===== config.mk =====
export PLATFORM = asap7
export DESIGN_NAME = instruction_fetch_buffer
export DESIGN_NICKNAME = d
export VERILOG_FILES = /design/src/rtl/ifb_pkg.sv /design/src/rtl/ifb_fifo.sv /design/src/rtl/instruction_fetch_buffer.sv
export SDC_FILE = /design/constraint.sdc
export NUM_CORES = 1
export LEC_CHECK = 0
export ABC_CLOCK_PERIOD_IN_PS = 550
export BUFFER_PORTS_ARGS = -buffer_cell BUFx4_ASAP7_75t_R
export CAP_MARGIN = 20
export CORE_MARGIN = 1.5
export CORE_UTILIZATION = 32
export CORNER = TC
export CTS_CLUSTER_SIZE = 14
export DETAILED_ROUTE_END_ITERATION = 12
export PLACE_DENSITY = 0.52
export SYNTH_ARGS = -nofsm -noshare
export SYNTH_HDL_FRONTEND = slang
export SYNTH_SLANG_ARGS = --single-unit

===== constraint.sdc =====
# times in ps, capacitances in fF
create_clock -name clk -period 550 [get_ports clk]
set_input_delay 55 -clock clk [delete_from_list [all_inputs] [get_ports clk]]
set_output_delay 55 -clock clk [all_outputs]
set_load 1 [all_outputs]

===== src/rtl/ifb_pkg.sv =====
// Shared types and sizing helpers for the instruction fetch buffer.
// Latency: none, declarations only.
// Backpressure: none, declarations only.
package ifb_pkg;

    // Default field widths; the top module exposes these as overridable parameters.
    localparam int IFB_WORD_W   = 8;
    localparam int IFB_OPCODE_W = 4;
    localparam int IFB_PC_W     = 8;
    localparam int IFB_DEPTH    = 4;
    localparam int IFB_INSTR_W  = IFB_OPCODE_W + IFB_WORD_W;

    // One prefetched instruction together with the address it was fetched from.
    typedef struct packed {
        logic [IFB_PC_W-1:0]    pc;
        logic [IFB_INSTR_W-1:0] instr;
    } fetch_entry_t;

    // Occupancy counters must be able to hold the value DEPTH itself.
    function automatic int cnt_w(input int depth);
        return $clog2(depth) + 1;
    endfunction

    // Read/write pointers index DEPTH slots and wrap naturally (DEPTH is a power of two).
    function automatic int ptr_w(input int depth);
        return (depth > 1) ? $clog2(depth) : 1;
    endfunction

endpackage


===== src/rtl/ifb_fifo.sv =====
// Prefetch queue: DEPTH-entry synchronous FIFO of fetch entries with flush and occupancy count.
// Latency: a pushed entry is visible at the head one cycle after the push edge.
// Backpressure: push into a full FIFO is ignored unless a pop happens in the same cycle.
module ifb_fifo
    import ifb_pkg::*;
#(
    parameter  int  DEPTH   = IFB_DEPTH,
    parameter  type entry_t = fetch_entry_t,
    localparam int  PTR_W   = ptr_w(DEPTH),
    localparam int  CNT_W   = cnt_w(DEPTH)
) (
    input  logic             clk,
    input  logic             reset,
    input  logic             i_flush,
    input  logic             i_push,
    input  entry_t           i_push_dat,
    input  logic             i_pop,
    output entry_t           o_head_dat,
    output logic             o_empty,
    output logic [CNT_W-1:0] o_count
);

    entry_t           r_mem [DEPTH];
    logic [PTR_W-1:0] r_wr_ptr;
    logic [PTR_W-1:0] r_rd_ptr;
    logic [CNT_W-1:0] r_count;

    logic             w_full;
    logic             w_do_pop;
    logic             w_do_push;

    // Pop is evaluated first, so a full FIFO can accept a push in the same cycle it pops.
    always_comb begin
        w_full    = (r_count == CNT_W'(DEPTH));
        w_do_pop  = i_pop && (r_count != '0);
        w_do_push = i_push && (!w_full || w_do_pop);
    end

    // Pointer and occupancy bookkeeping; flush empties the queue in one cycle.
    always_ff @(posedge clk) begin
        if (reset || i_flush) begin
            r_wr_ptr <= '0;
            r_rd_ptr <= '0;
            r_count  <= '0;
        end else begin
            if (w_do_push) begin
                r_wr_ptr <= r_wr_ptr + PTR_W'(1);
            end
            if (w_do_pop) begin
                r_rd_ptr <= r_rd_ptr + PTR_W'(1);
            end
            r_count <= r_count + CNT_W'(w_do_push) - CNT_W'(w_do_pop);
        end
    end

    // Entry storage; contents of empty slots are never observed, so no reset is needed.
    always_ff @(posedge clk) begin
        if (w_do_push && !i_flush && !reset) begin
            r_mem[r_wr_ptr] <= i_push_dat;
        end
    end

    assign o_head_dat = r_mem[r_rd_ptr];
    assign o_empty    = (r_count == '0);
    assign o_count    = r_count;

endmodule


===== src/rtl/instruction_fetch_buffer.sv =====
// Fetch stage: issues sequential imem requests, queues in-order responses, loads IR on ld_instr; IFB_BYPASS_EN lets a response load IR directly.
// Latency: zero-wait memory gives request in cycle 1 after reset, FIFO write at edge 2, IR load at edge 3 (edge 2 with bypass).
// Backpressure: requests stop while queued plus in-flight entries would exceed DEPTH; ld_instr with nothing available raises stall.
module instruction_fetch_buffer
    import ifb_pkg::*;
#(
    parameter  int WORD_W   = IFB_WORD_W,
    parameter  int OPCODE_W = IFB_OPCODE_W,
    parameter  int PC_W     = IFB_PC_W,
    parameter  int DEPTH    = IFB_DEPTH,
    localparam int INSTR_W  = OPCODE_W + WORD_W,
    localparam int CNT_W    = cnt_w(DEPTH)
) (
    input  logic                clk,
    input  logic                reset,
    input  logic                ce,
    input  logic                ld_instr,
    input  logic                pc_load,
    input  logic [PC_W-1:0]     pc_load_value,
    output logic                imem_req,
    output logic [PC_W-1:0]     imem_addr,
    input  logic                imem_ready,
    input  logic                imem_rvalid,
    input  logic [INSTR_W-1:0]  imem_rdata,
    output logic                ir_valid,
    output logic [OPCODE_W-1:0] instruction_code,
    output logic [WORD_W-1:0]   instruction_value,
    output logic [PC_W-1:0]     ir_pc,
    output logic                stall,
    output logic [CNT_W-1:0]    fifo_count
);

    // Queue entry sized from this instance's parameters.
    typedef struct packed {
        logic [PC_W-1:0]    pc;
        logic [INSTR_W-1:0] instr;
    } entry_t;

    // Architectural state.
    logic [PC_W-1:0]    r_pc;            // next address to request
    logic [PC_W-1:0]    r_ret_pc;        // address tag of the next kept response
    logic [CNT_W-1:0]   r_outstanding;   // accepted requests not yet returned
    logic [CNT_W-1:0]   r_drop;          // in-flight responses belonging to a flushed stream
    logic [INSTR_W-1:0] r_ir;
    logic [PC_W-1:0]    r_ir_pc;
    logic               r_ir_valid;

    // Per-cycle decisions.
    logic               w_req;
    logic               w_accept;
    logic               w_rsp;
    logic               w_rsp_keep;
    logic               w_rsp_drop;
    logic               w_bypass;
    logic               w_push;
    logic               w_pop;
    logic               w_stall;
    logic [CNT_W:0]     w_occupancy;
    logic [CNT_W-1:0]   w_outstanding_nxt;
    logic [CNT_W-1:0]   w_fifo_count;
    logic               w_fifo_empty;
    entry_t             w_push_dat;
    entry_t             w_head_dat;

    // Direct response-to-IR path, only when the queue is empty and the response is live.
`ifdef IFB_BYPASS_EN
    assign w_bypass = w_rsp_keep && ld_instr && !pc_load && w_fifo_empty;
`else
    assign w_bypass = 1'b0;
`endif

    // Request issue, response classification, queue control and stall.
    always_comb begin
        w_occupancy       = {1'b0, w_fifo_count} + {1'b0, r_outstanding};
        // Reserving a slot per in-flight request guarantees every response has room.
        w_req             = !reset && ce && (w_occupancy < (CNT_W+1)'(DEPTH));
        w_accept          = w_req && imem_ready;
        // A response with nothing outstanding is a protocol error and is ignored.
        w_rsp             = imem_rvalid && (r_outstanding != '0);
        w_rsp_keep        = w_rsp && (r_drop == '0);
        w_rsp_drop        = w_rsp && (r_drop != '0);
        w_outstanding_nxt = r_outstanding + CNT_W'(w_accept) - CNT_W'(w_rsp);
        w_push            = w_rsp_keep && !w_bypass && !pc_load;
        w_push_dat.pc     = r_ret_pc;
        w_push_dat.instr  = imem_rdata;
        // Redirect outranks a load request in the same cycle.
        w_pop             = ld_instr && !pc_load && !w_fifo_empty;
        w_stall           = ld_instr && !pc_load && !reset && w_fifo_empty && !w_bypass;
    end

    ifb_fifo #(
        .DEPTH   (DEPTH),
        .entry_t (entry_t)
    ) u_fifo (
        .clk        (clk),
        .reset      (reset),
        .i_flush    (pc_load),
        .i_push     (w_push),
        .i_push_dat (w_push_dat),
        .i_pop      (w_pop),
        .o_head_dat (w_head_dat),
        .o_empty    (w_fifo_empty),
        .o_count    (w_fifo_count)
    );

    // Fetch address: advance on each accepted request, jump on redirect.
    always_ff @(posedge clk) begin
        if (reset) begin
            r_pc <= '0;
        end else if (pc_load) begin
            r_pc <= pc_load_value;
        end else if (w_accept) begin
            r_pc <= r_pc + PC_W'(1);
        end
    end

    // Return tag: follows kept responses so each queued entry carries its own address.
    always_ff @(posedge clk) begin
        if (reset) begin
            r_ret_pc <= '0;
        end else if (pc_load) begin
            r_ret_pc <= pc_load_value;
        end else if (w_rsp_keep) begin
            r_ret_pc <= r_ret_pc + PC_W'(1);
        end
    end

    // In-flight accounting; on redirect everything still in flight (including this cycle's accept) is marked for discard.
    always_ff @(posedge clk) begin
        if (reset) begin
            r_outstanding <= '0;
            r_drop        <= '0;
        end else begin
            r_outstanding <= w_outstanding_nxt;
            if (pc_load) begin
                r_drop <= w_outstanding_nxt;
            end else if (w_rsp_drop) begin
                r_drop <= r_drop - CNT_W'(1);
            end
        end
    end

    // Instruction register: load from queue head or bypass; redirect invalidates it.
    always_ff @(posedge clk) begin
        if (reset) begin
            r_ir       <= '0;
            r_ir_pc    <= '0;
            r_ir_valid <= 1'b0;
        end else if (pc_load) begin
            r_ir_valid <= 1'b0;
        end else if (w_pop) begin
            r_ir       <= w_head_dat.instr;
            r_ir_pc    <= w_head_dat.pc;
            r_ir_valid <= 1'b1;
        end else if (w_bypass) begin
            r_ir       <= imem_rdata;
            r_ir_pc    <= r_ret_pc;
            r_ir_valid <= 1'b1;
        end
    end

    assign imem_req          = w_req;
    assign imem_addr         = r_pc;
    assign ir_valid          = r_ir_valid;
    assign instruction_code  = r_ir[INSTR_W-1:WORD_W];
    assign instruction_value = r_ir[WORD_W-1:0];
    assign ir_pc             = r_ir_pc;
    assign stall             = w_stall;
    assign fifo_count        = w_fifo_count;

endmodule


Word-level counts from Yosys, hierarchy flattened
Memories as Yosys holds them, arrays and structs flattened. A register that Yosys moved wholly into a read port is not among the register bits.
Cells that the tools add are included.
W data, S select, Z words.
- bits in writable memories: 80
- output and inout port bits: 34
- register bits after elaboration: 30
- memories kept: 1
- memories (name ; words ; width ; read ports ; clocked after Yosys merged registers in ; write ports ; line ; source):
    u_fifo.r_mem ; 4 ; 20 ; 1 ; 1 ; 1 ; ifb_fifo.sv:23 ; entry_t r_mem [DEPTH];
- bitwise operators: 1
- equality and inequality tests: 1
- $add $sub $neg: 10
- order comparisons: 1
- reductions and logical operators: 31
- multiplexer cells: 9
- operator list (kind ; number):
    $mux W8 ; 4
    $add A8 B1 Y8 const B ; 2
    $logic_and A1 B1 Y1 ; 15
    $reduce_bool A3 Y1 ; 3
    $add A3 B1 Y3 ; 2
    $logic_not A3 Y1 ; 2
    $mux W3 ; 2
    $reduce_bool A2 Y1 ; 3
    $sub A3 B1 Y3 ; 2
    $add A2 B1 Y2 const B ; 2
    $add A3 B3 Y4 ; 1
    $logic_not A1 Y1 ; 4
    $lt A4 B3 Y1 const B ; 1
    $eq A3 B3 Y1 const B ; 1
    $mux W1 ; 3
    $sub A3 B1 Y3 const B ; 1
    $logic_or A1 B1 Y1 ; 2
    $reduce_and A2 Y1 ; 1
    $reduce_or A2 Y1 ; 1
    $not A1 Y1 ; 1

Depth between registers and ports, before layout
- word-level depth: 10
- mapped depth: 11

By module
A second synthesis with hierarchy kept.
- cells, all modules: 769
- area, all modules: 94.435 sq um
- by module, submodules not included (module ; area an instance (sq um) ; cells an instance ; times used ; sequential area each (sq um)):
    ifb_fifo ; 62.330 ; 513 ; 1 ; 25.952
    instruction_fetch_buffer ; 32.105 ; 256 ; 1 ; 12.539

Worst setup path before layout
Ideal clock, no wire load.
- kind: register -> register
- start: register r_outstanding[1]
- end: register r_drop[1]
- clock period less this slack: 393.1 ps
- cell stages (with the launch flop): 11
- arrival: 373.0 ps
- setup time: 20.1 ps
- setup slack: 156.9 ps
- cells stage by stage: DFFHQNx1 AOI211x1 OR5x2 INVx4 AO21x1 BUFx6f AND2x2 NOR2x1 FAx1 INVx1 OA211x2
- longest elaborated chain between the ends: 7
- RTL lines (item ; line ; source):
    start, declared ; instruction_fetch_buffer.sv:42 ; logic [CNT_W-1:0] r_outstanding;
    start signal, assigned ; instruction_fetch_buffer.sv:134 ; r_outstanding <= w_outstanding_nxt;
    $add A3 B3 Y4 ; instruction_fetch_buffer.sv:74 ; w_occupancy = {1'b0, w_fifo_count} + {1'b0, r_outstanding};
    $lt A4 B3 Y1 ; instruction_fetch_buffer.sv:76 ; w_req = !reset && ce && (w_occupancy < (CNT_W+1)'(DEPTH));
    $logic_and A1 B1 Y1 ; instruction_fetch_buffer.sv:76 ;
    net imem_req ; instruction_fetch_buffer.sv:20 ; output logic imem_req,
    $logic_and A1 B1 Y1 ; instruction_fetch_buffer.sv:77 ; w_accept = w_req && imem_ready;
    $add A3 B1 Y3 ; instruction_fetch_buffer.sv:82 ; w_outstanding_nxt = r_outstanding + CNT_W'(w_accept) - CNT_W'(w_rsp);
    $sub A3 B1 Y3 ; instruction_fetch_buffer.sv:82 ;
    $mux W3 ; instruction_fetch_buffer.sv:135 ; if (pc_load) begin
    end signal, assigned ; instruction_fetch_buffer.sv:136 ; r_drop <= w_outstanding_nxt;
    end signal, assigned ; instruction_fetch_buffer.sv:138 ; r_drop <= r_drop - CNT_W'(1);
    end, declared ; instruction_fetch_buffer.sv:43 ; logic [CNT_W-1:0] r_drop;
The timed path passes the listed nets, and every way through them passes these cells.
A chain may end at the register's enable or synchronous reset.

Worst setup path in the final report
- start: register r_outstanding[1]
- end: register r_drop[1]
- longest elaborated chain between the ends: 7
- RTL lines (item ; line):
    $add A3 B3 Y4 ; instruction_fetch_buffer.sv:74
    $lt A4 B3 Y1 ; instruction_fetch_buffer.sv:76
    $logic_and A1 B1 Y1 ; instruction_fetch_buffer.sv:76
    $logic_and A1 B1 Y1 ; instruction_fetch_buffer.sv:77
    $add A3 B1 Y3 ; instruction_fetch_buffer.sv:82
    $sub A3 B1 Y3 ; instruction_fetch_buffer.sv:82
    $mux W3 ; instruction_fetch_buffer.sv:135
Several ways; a longest one is shown, not always the timed one.

==> results.toml <==
[routing]
avgViaCountPerCell = 6.70
drc = 0
wl_per_cell_um = 2.04
first_pass_iters = 4
drtIter0Drc = 118
vias = 5995
ant_nets = 0
finalWirelength_um = 1830

[critical_path]
worstSetupStartpointType = "flip-flop"
path_max_fanout = 6
critPathMaxStageDelay_ps = 87
rr_worst_depth = 9
r2r_setup_slack_ps = 141
worstSetupPathType = "flip-flop to flip-flop"
r2r-end = "r_drop[1]"
crit_family = "simple AND/OR/NAND/NOR gates"
cpMaxStageDelayCell = "DFFHQNx1"
crit_required_ps = 623
crit_buf_inv = 2
r2r_start = "r_outstanding[1]"
cp_cell_sequence = "AOI211x1 > OR5x2 > INVx4 > AO21x1 > AND2x2 > NOR2x1 > FAx1 > INVx1 > OA211x2"
crit_arrival_ps = 482
critPathCaptureType = "flip-flop"

[sta]
min_period_ps = 409
worst_pin_slew_ps = 232
period_share_pct = 74.3
rsz0062_at_grt = "false"
max_freq_ghz = 2.45
tns_ps = 0
skew_ps = 7.14
setup_viol = 0
slew_violations = 0
relSlewSlack_pct = 27.6
finalHoldViolations = 0

[synth]
synth_fp_nets = 743
ys_ff_latch = 130
synth_warnings = 1
syn_area_um2 = 90.5
synthFlopType = "DFFHQNx1"
synthArstFlopShare_pct = 0
netlist_top_cells_count = "DFFHQNx1, INVx1, NAND2x1"
synth_cells = 714
syn_avg_cell_area_um2 = 0.127
ys_top_cells_by_area = "DFFHQNx1, NAND2x1, AO21x1"
yosysTopAreaCell = "DFFHQNx1"
yosysSeqAreaShare_pct = 41.9
synth_top_area_share_pct = 41.9
yosys.cell_types.count = 37
yosysMostFrequentCell = "DFFHQNx1"

[pwr]
clkPwrFrac_pct = 39.5
p_switching_mw = 0.226
power.total_mw = 0.901
p_seq_share_pct = 42.5
combPwrFrac_pct = 18.0
p_sw_share_pct = 25.1
p_per_area_nw_per_um2 = 8710
intPower_mw = 0.675
power.leakage_nw = 101
irDropWorstVdd_v = 0.00298

[clock_network]
cts_num_sinks = 130
htree_levels = 4
cts.clk_slew.worst_paths_ps = 16
tritoncts = "done"
clock_path_buffers = 2
cts_setup_buffers = 0
cts_hold_buf = 4
cts_root_buf = "BUFx4"
numCtsBuffers = 17
cts_resized = 0
clk_latency_ps = 86

[hold_path]
worstHoldPathCells = 2
hp-class = "input port to flip-flop"
min_delay_worst_endpoint = "imem_addr[7]"
hp-start = "pc_load_value[7]"

[floorplanning]
dieHeight_um = 19.8
io_pins = 61
core_area_um2 = 277
die-area_um2 = 393
die_w_um = 19.8
num_rows = 61
start_util_pct = 32.7

[grt]
grt_use_total_pct = 5.78
grt_first_pass_wirelength_um = 2870
grt_pass1_vias = 5714
overflow = 0
grt_max_degree = 57

[finish]
drive_above_1_share_pct = 31.4
diodes = 0
area_growth_pct = 14.3
fill_cells = 1276
post-route-util_pct = 37.4
fin_nets = 789
postLayoutCellArea_um2 = 103
fin_cells = 895

[run]
maxCapViolCount = 0

[place]
place_congestion = 0.515
dp_hpwl_um = 1210
placed_area_um2 = 95.8
dp_cells = 847
port_buffers = 60

[status]
status = "finished clean"
cells by family after synthesis:
logic type,Yosys count,share of synthesized area (%)
AND/OR/NAND/NOR,237,24.9
adder cells (fa/ha/maj),3,0.596
XOR/XNOR,11,1.98
flip-flops,130,41.9
buffers and inverters,153,10.1
AO/OA/AOI/OAI,180,20.6
metal layers:
metal	GRT usage, %	wire length, um
M4	2.29	126
M3	11.4	861
M5	1.36	45
M6	0	0
M7	0	0
M2	13.2	796
flip-flops by register name (all words and copies together) (netlist names):
name / flops
u_fifo.r_rd_ptr: 2
r_drop: 3
r_ir: 12
u_fifo.r_mem: 80
u_fifo.r_wr_ptr: 2
r_outstanding: 3
ir_valid: 1
imem_addr: 8
ir_pc: 8
u_fifo.o_count: 3
r_ret_pc: 8
through the flow:
| step | hold WS [ps] | setup slack, ps |
|---|---|---|
| finish | 7.53 | 141 |
| global route | 1.86 | 129 |
| CTS | 0.128 | 142 |
| detailed placement | 66.8 | 130 |
| global placement | 67.0 | 133 |
| floorplan | 62.0 | 157 |
power groups by stage:
stage | clock, mW | combinational, mW | sequential (mW)
floorplan | 0 | 0.154 | 0.381
global placement | 0 | 0.158 | 0.391
detailed placement | 0 | 0.160 | 0.392
CTS | 0.359 | 0.162 | 0.383
global route | 0.369 | 0.171 | 0.385
finish | 0.356 | 0.162 | 0.383
layout make-up:
cell class | instances | area, um2 | area share (%)
clock buffers | 26 | 5.96 | 5.76
clock inverters | 6 | 0.510 | 0.493
inverters | 101 | 4.46 | 4.31
multi-input cells | 431 | 43.5 | 42.0
flip-flops and latches | 130 | 37.9 | 36.7
well taps | 122 | 3.56 | 3.44
repair buffers | 79 | 7.55 | 7.30
worst max-delay path by stage:
stage | cells after the start | startpoint | end
floorplan | 10 | r_outstanding[1] | r_drop[1]
global placement | 8 | pc_load | u_fifo.o_count[2]
detailed placement | 8 | pc_load | u_fifo.o_count[2]
CTS | 9 | r_outstanding[1] | r_drop[1]
global route | 9 | r_outstanding[1] | r_drop[1]
finish | 9 | r_outstanding[1] | r_drop[1]
worst register-to-register path, stage by stage, from the launching register on:
cell	delay (ps)
DFFHQNx1	87
AOI211x1	34
OR5x2	75
INVx4	17
AO21x1	33
AND2x2	27
NOR2x1	13
FAx1	67
INVx1	17
OA211x2	27
layout by cell type (no fill, tap or decap), types with 2 or more instances in the layout:
| cell | instances |
|---|---|
| OA21x2 | 53 |
| AND5x1 | 3 |
| BUFx3 | 3 |
| FAx1 | 2 |
| BUFx4f | 2 |
| AND5x2 | 5 |
| DFFHQNx1 | 129 |
| AND3x1 | 14 |
| OAI21x1 | 5 |
| XNOR2x2 | 9 |
| AND2x2 | 13 |
| NAND2x1 | 88 |
| BUFx4 | 61 |
| AO22x1 | 2 |
| AO32x1 | 5 |
| OR3x1 | 32 |
| AOI211x1 | 3 |
| INVx1 | 100 |
| BUFx10 | 19 |
| XNOR2x1 | 2 |
| AND4x1 | 11 |
| INVx3 | 4 |
| OR4x1 | 3 |
| AO221x1 | 2 |
| OR5x1 | 3 |
| BUFx24 | 4 |
| BUFx2 | 16 |
| AO21x1 | 65 |
| OA211x2 | 42 |
| NOR2x1 | 59 |
Power figures use the tool's default switching activity.
